--- src/rtl/uart_top.sv ---
// Single-channel UART transmitter: start bit, DATA_WIDTH data bits LSB-first, optional parity, stop bit.
// Build option: UART_TOP_BACK2BACK_EN lets a request made during the stop bit start the next frame with no idle gap.
module uart_top #(
  parameter int unsigned DATA_WIDTH = 8
) (
  input  logic                  CLK,
  input  logic                  RST,
  input  logic [DATA_WIDTH-1:0] P_DATA,
  input  logic                  DATA_VALID,
  input  logic                  PAR_ENABLE,
  input  logic                  PAR_TYPE,
  output logic                  S_DATA,
  output logic                  BUSY
);

  localparam int unsigned CNT_W = (DATA_WIDTH > 1) ? $clog2(DATA_WIDTH) : 1;
  localparam logic [CNT_W-1:0] LAST_BIT = CNT_W'(DATA_WIDTH - 1);

  typedef enum logic [2:0] {
    IDLE   = 3'd0,
    START  = 3'd1,
    DATA   = 3'd2,
    PARITY = 3'd3,
    STOP   = 3'd4
  } state_e;

  state_e                state_q, state_d;
  logic [CNT_W-1:0]      cnt_q, cnt_d;
  logic [DATA_WIDTH-1:0] data_q, data_d;
  logic                  par_en_q, par_en_d;
  logic                  par_type_q, par_type_d;
  logic                  s_data_q, s_data_d;
  logic                  busy_q, busy_d;
  logic                  accept;

  // state_q names the bit currently on the line; s_data_d is the bit of the next state
  always_comb begin
    state_d    = state_q;
    cnt_d      = cnt_q;
    data_d     = data_q;
    par_en_d   = par_en_q;
    par_type_d = par_type_q;
    s_data_d   = s_data_q;
    busy_d     = busy_q;
    accept     = 1'b0;

    case (state_q)
      IDLE: begin
        s_data_d = 1'b1;
        if (DATA_VALID) accept = 1'b1;
      end
      START: begin
        state_d  = DATA;
        cnt_d    = '0;
        s_data_d = data_q[0];
      end
      DATA: begin
        if (cnt_q == LAST_BIT) begin
          if (par_en_q) begin
            state_d  = PARITY;
            s_data_d = par_type_q ? ~^data_q : ^data_q;
          end else begin
            state_d  = STOP;
            s_data_d = 1'b1;
          end
        end else begin
          cnt_d    = cnt_q + CNT_W'(1);
          s_data_d = data_q[cnt_d];
        end
      end
      PARITY: begin
        state_d  = STOP;
        s_data_d = 1'b1;
      end
      STOP: begin
        state_d  = IDLE;
        s_data_d = 1'b1;
        busy_d   = 1'b0;
`ifdef UART_TOP_BACK2BACK_EN
        if (DATA_VALID) accept = 1'b1;
`endif
      end
      default: begin
        state_d  = IDLE;
        s_data_d = 1'b1;
        busy_d   = 1'b0;
      end
    endcase

    // Acceptance latches the frame settings and drives the start bit at the same edge
    if (accept) begin
      state_d    = START;
      data_d     = P_DATA;
      par_en_d   = PAR_ENABLE;
      par_type_d = PAR_TYPE;
      cnt_d      = '0;
      s_data_d   = 1'b0;
      busy_d     = 1'b1;
    end
  end

  always_ff @(posedge CLK or negedge RST) begin
    if (!RST) begin
      state_q    <= IDLE;
      cnt_q      <= '0;
      data_q     <= '0;
      par_en_q   <= 1'b0;
      par_type_q <= 1'b0;
      s_data_q   <= 1'b1;
      busy_q     <= 1'b0;
    end else begin
      state_q    <= state_d;
      cnt_q      <= cnt_d;
      data_q     <= data_d;
      par_en_q   <= par_en_d;
      par_type_q <= par_type_d;
      s_data_q   <= s_data_d;
      busy_q     <= busy_d;
    end
  end

  assign S_DATA = s_data_q;
  assign BUSY   = busy_q;

endmodule

--- config.mk ---
export PLATFORM = asap7
export DESIGN_NAME = uart_top
export DESIGN_NICKNAME = d
export VERILOG_FILES = /design/src/rtl/uart_top.sv
export SDC_FILE = /design/constraint.sdc
export NUM_CORES = 1
export LEC_CHECK = 0
export CORE_UTILIZATION = 60
export CORNER = BC
export DETAILED_ROUTE_END_ITERATION = 10
export DONT_BUFFER_PORTS = 1
export HOLD_SLACK_MARGIN = 6.0
export PLACE_DENSITY = 0.88
export SLEW_MARGIN = 40
export SYNTH_ARGS = -nofsm -noshare
export SYNTH_HDL_FRONTEND = slang
export SYNTH_SLANG_ARGS = --single-unit
--- constraint.sdc ---
# times in ps, capacitances in fF
create_clock -name CLK -period 210 [get_ports CLK]
set_clock_uncertainty 15 [all_clocks]
set_input_delay 10.5 -clock CLK [delete_from_list [all_inputs] [get_ports CLK]]
set_output_delay 10.5 -clock CLK [all_outputs]
set_load 1 [all_outputs]
==> results of run 1 <==
where the power goes:
| part | switching (uW) | internal [uW] | total [uW] |
|---|---|---|---|
| sequential | 77.7 | 211 | 289 |
| combinational | 223 | 327 | 549 |
| clock | 41.9 | 40.8 | 82.6 |
metal layers:
metal	share of wire	vias up
M7	0	-
M6	0	0
M5	0.042	0
M4	0.14	22
M3	0.54	145
M2	0.28	670
M1	-	438
sequential cells by signal, indices dropped and copies added, names as in the netlist:
name        count
par_type_q      1
cnt_q           3
state_q         3
S_DATA          1
par_en_q        1
data_q          8
BUSY            1
stage by stage:
step | instance area, um2 | hold slack [ps] | setup slack, ps | total power, uW | std cells
after floorplan | 15.44 | -30.29 | 34.65 | 721.5 | 117
after global placement | 16.13 | -25.90 | 26.72 | 731.2 | 150
after detailed placement | 16.13 | -26.05 | 25.12 | 741.2 | 150
after CTS | 19.95 | 7.023 | 5.102 | 886.5 | 201
after global routing | 20.12 | 6.617 | 2.855 | 948.3 | 203
final | 20.12 | 8.150 | 6.121 | 921.0 | 203
cell families (layout without fill, tap and decap cells):
kind of cell / count (synthesis) / in the layout / share of synthesized area
AOI/OAI and AO/OA: 28 / 28 / 0.1964
and+or+nand+nor: 27 / 27 / 0.1667
DFF: 18 / 18 / 0.4643
buffers and inverters: 18 / 68 / 0.08036
xor gates and xnor gates: 8 / 8 / 0.08929
other: 1 / 18 / 0.002976
final cells by class:
class,instances,area [um2],share of cell area
clock buffers,4,0.3937,0.01957
multi-input cells,63,6.648,0.3304
flip-flops and latches,18,6.823,0.3391
inverters,13,0.5832,0.02899
well taps,36,1.050,0.05217
repair buffers,51,3.835,0.1906
tie cells,18,0.7873,0.03913
cell usage after synthesis, drive strengths merged (3+ instances only):
cell       instances
BUF                5
OA21               4
DFFASRHQN         18
XNOR2              7
OA211              4
OR3                4
NOR2              12
INV               13
NAND2              3
AND2               3
OAI21              3
AO21              13
critical path, delay by kind of cell, from the launching register on:
kind	cells	cell delay (ps)
buffers and inverters	3	54
DFF	1	56
AOI/OAI and AO/OA	1	16
and+or+nand+nor	2	47
worst paths after layout:
check,endpoint,slack [ps],start,cells past startpoint
setup / recovery,data_q[3]$_DFFE_PN0P_,6,state_q[0]$_DFFE_PN0P_,6
hold / removal,state_q[0]$_DFFE_PN0P_,8,DATA_VALID,3
setup reg to reg,data_q[3]$_DFFE_PN0P_,6,state_q[0]$_DFFE_PN0P_,6
hold reg to reg,cnt_q[0]$_DFFE_PN0P_,37,cnt_q[0]$_DFFE_PN0P_,1
max in group asynchronous,S_DATA$_DFF_PN1_,134,RST,5
min in group asynchronous,state_q[1]$_DFFE_PN0P_,11,RST,5
timing repair:
item	CTS	global route
endpoints found under the hold margin	33	0
hold buffers	47	0
setup buffers	0	2
endpoints found under the setup margin	0	1
==> impl_metrics.toml, run 1 <==
[status]
status = "finished, final reports clean"

[global_routing]
grtUsageTotal = 0.09631
grt_max_degree = 19
grt.busiest_layer = "M3"
m3_usage = 0.2083
use_m4 = 0.02551
grt_pass1_vias = 1180
gr-total-overflow = 0
grt_pass1_wl_um = 584
m2_usage = 0.2068

[place]
port_buffers = 0
dp_hpwl_um = 176.4
gp_congestion = 0.5056

[worst_setup_path]
path_cells = "AND4x1, BUFx6f, NAND2x1, BUFx2, OA21x2, BUFx2"
crit_path_top_delay_cell = "DFFASRHQNx1"
cp-start-kind = "flop"
critPathKind = "reg -> reg"
cp.required_ps = 217
worstSetupEndpointType = "flop"
path_common_cell = "BUFx2"
critPathMaxStageDelay_ps = 56
cp_data_arrival_time_ps = 211
crit_fanout = 16

[power]
powerDensity_nw_per_um2 = 45770
power.leakage_uw = 0.009885
ir_drop_mv = 22.60

[yosys]
synthArstFlopShare = 1.000
synth-seq-cells = 18
synth_cells = 100
netlist.area_leader.share = 0.4643
avgSynthCellArea_um2 = 0.1470
yosys_warnings = 1
synth_ff_type = "DFFASRHQNx1"
yosysSeqAreaShare = 0.4643
synthesis.area_um2 = 14.70
synth_cell_types = 26
yosysTopAreaCell = "DFFASRHQNx1"
synth_top_cells_by_area = "DFFASRHQNx1 (46%), AO21x1 (7.7%), NOR2x1 (7.1%)"

[finish]
layout-drive-gt1-share = 0.4611
synthToLayoutAreaGrowth_pct = 36.90
fin_nets = 181
antenna_cells = 0
final_cell_mix = "BUFx2 (50), DFFASRHQNx1 (18), TIEHIx1 (18)"
final_common_cell = "BUFx2"
fillerInstances = 80
fin_util = 0.8425

[hold_path]
worst_hold_path_type = "in -> reg"

[clock_tree]
numCtsBuffers = 3
clkTransAtPathRegs_ps = 24
ctsResizeCount = 0
clock_latency_ps = 34
clock_path_buffers = 2
cts_tree = "done"
htreeDepth = 1
cts.sinks = 18
cts_root_buf = "BUFx2"

[routing]
first_pass_iters = 4
wl_m4_um = 53
finalWirelength_um = 377
dr_total_vias = 1275
drtIter0Drc = 59
m2Wirelength_um = 104
drc_errors = 0
wl_m3_um = 203
vias_per_cell = 6.281
wire_per_inst_um = 1.857
ant_nets = 0

[floorplanning]
core_area_um2 = 23.88
num_rows = 18
io_pins = 15
start_util = 0.6154
die_x_um = 6.949
die_area_um2 = 48.29
die_h_um = 6.949

[timing]
hold_viol = 0
worstMarginPinSlew_ps = 62.70
max_freq_mhz = 4905
drv_slew = 0
rsz0062_at_grt = "no"
setup_viol = 0
totalNegativeSetupSlack_ps = 0
finalCritPeriodShare = 0.9709
slew_headroom = 0.8041
period_minus_slack_ps = 203.9

[run]
cap_violations = 0
Power figures use the tool's default switching activity.
==> inputs of run 2 (changes only) <==
--- a/config.mk
+++ b/config.mk
@@ -10,7 +10,7 @@
 export DETAILED_ROUTE_END_ITERATION = 10
 export DONT_BUFFER_PORTS = 1
 export HOLD_SLACK_MARGIN = 6.0
-export PLACE_DENSITY = 0.88
+export PLACE_DENSITY = 0.78
 export SLEW_MARGIN = 40
 export SYNTH_ARGS = -nofsm -noshare
 export SYNTH_HDL_FRONTEND = slang
==> run 2 against run 1 <==
Against the previous run: clock-buffer cell count down 1; utilization fell by 1.7 points; flip-flop and latch count unchanged; combinational power fell by 5.8%; sequential power increased by 2%; design area fell by 2.0%; critical path type unchanged; global-route usage decreased by 1.1 points; fmax is 8.7% higher; sequential share of layout area is 0.70 points higher; routed wire length decreased by 21%; die area stayed put.
==> impl_metrics.toml, run 2 (synthesis gave the netlist of run 1 again) <==
[routing]
ant_nets = 0
drc_errors = 0
drtIter0Drc = 55
first_pass_iters = 3
dr_total_vias = 1144
vias_per_cell = 5.720
wire_per_inst_um = 1.485
finalWirelength_um = 297

[finish]
fin_util = 0.8254
largest_reg_flops = 8
final_cell_mix = "BUFx2 (50), DFFASRHQNx1 (18), TIEHIx1 (18)"
synthToLayoutAreaGrowth_pct = 34.12
final_area_um2 = 19.71
final_common_cell = "BUFx2"
layout-drive-gt1-share = 0.4512
antenna_cells = 0
fin_nets = 179
top_regs = "data_q x8, cnt_q x3, state_q x3"
regMostFlops = "data_q"
stdcell_count = 200

[power]
power.leakage_uw = 0.009442
ir_drop_mv = 17.59
powerDensity_nw_per_um2 = 44110

[clock_tree]
htreeDepth = 1
cts.sinks = 18
clock_latency_ps = 33
clkTransAtPathRegs_ps = 22
cts_tree = "done"
cts_root_buf = "BUFx2"
clock_path_buffers = 2
numCtsBuffers = 3

[place]
dp_hpwl_um = 162.9
port_buffers = 0
gp_congestion = 0.5053
placed_cell_area_um2 = 16.07
dp_slack_ps = 26.56
dp.cells = 150

[timing]
slew_headroom = 0.8122
worstMarginPinSlew_ps = 60.11
max_freq_mhz = 5330
drv_slew = 0
rsz0062_at_grt = "no"
hold_viol = 0
totalNegativeSetupSlack_ps = 0
finalCritPeriodShare = 0.8934
setup_viol = 0
period_minus_slack_ps = 187.6
setup_slack_ps = 22.39

[global_routing]
grt_pass1_vias = 1139
gr-total-overflow = 0
grt_max_degree = 19
grtUsageTotal = 0.08496
grt_pass1_wl_um = 519

[floorplanning]
die_area_um2 = 48.29
io_pins = 15
num_rows = 18
die_h_um = 6.949
start_util = 0.6154
core_area_um2 = 23.88
die_x_um = 6.949

[worst_setup_path]
cp_num_buf_inv = 1
critPathKind = "reg -> reg"
critPathTopFamily = "compound AO/OA/AOI/OAI gates"
cp-start-kind = "flop"
cp.required_ps = 216
worstSetupEndpointType = "flop"
ff2ff_setup_slack_ps = 22
crit_fanout = 7
cp_data_arrival_time_ps = 194
path_cells = "OA211x2, BUFx2, OR2x2, AOI21x1, AO21x1"
crit_path_top_delay_cell = "DFFASRHQNx1"
critPathMaxStageDelay_ps = 61

[run]
cap_violations = 0

[hold_path]
worst_hold_path_type = "in -> reg"

[status]
status = "finished, final reports clean"
-- run 2: cell count changes in the layout (fill, tap and decap cells not counted), sizes merged --
| cell | before | now |
|---|---|---|
| BUF | 55 | 52 |
-- run 2: path summary, 6_finish.rpt --
check | to | cells past startpoint | start
max in group asynchronous | S_DATA$_DFF_PN1_ | 5 | RST
worst min-delay path | S_DATA$_DFF_PN1_ | 4 | DATA_VALID
worst max-delay path | cnt_q[1]$_DFFE_PN0P_ | 5 | state_q[1]$_DFFE_PN0P_
min in group asynchronous | state_q[0]$_DFFE_PN0P_ | 5 | RST
worst max register to register | cnt_q[1]$_DFFE_PN0P_ | 5 | state_q[1]$_DFFE_PN0P_
worst min register to register | cnt_q[0]$_DFFE_PN0P_ | 1 | cnt_q[0]$_DFFE_PN0P_
-- run 2: final cells by class --
cell class,instances,area (um2)
inverter,13,0.5832
sequential,18,6.823
timing repair buffer,49,3.601
tap,36,1.050
fill,87,4.170
clock buffer,3,0.2187
multi-input combinational,63,6.648
tie,18,0.7873
-- run 2: metal layers --
layer | track usage | wire length (um) | share of wire
M2 | 0.1663 | 91 | 0.31
M3 | 0.1831 | 157 | 0.53
M4 | 0.02976 | 36 | 0.12
M5 | 0.03565 | 12 | 0.040
M6 | 0 | 0 | 0
M7 | 0 | 0 | 0
-- run 2: worst min-delay path: cells and delay by family --
kind                   cells  cell delay [ps]
AO/OA/AOI/OAI              3               48
buffers and inverters      1               11
-- run 2: timing repair --
item / 4_1_cts / 5_1_grt
endpoints found under the setup margin: 0 / 0
setup buffers: 0 / 0
endpoints found under the hold margin: 33 / 0
hold buffers: 47 / 0
resized for setup: 0 / 0
-- run 2: power by group --
| part | internal (uW) | total [uW] | switching [uW] |
|---|---|---|---|
| clock | 19.6 | 58.9 | 39.3 |
| combinational | 317 | 517 | 200 |
| sequential | 212 | 294 | 82.4 |
| total | 548 | 869 | 321 |
-- run 2: stage by stage --
step | power, uW | hold WS, ps
floorplan | 721.5 | -30.29
global placement | 730.4 | -26.63
detailed placement | 734.0 | -25.37
CTS | 853.6 | 8.532
global route | 896.2 | 7.382
finish | 869.5 | 7.643
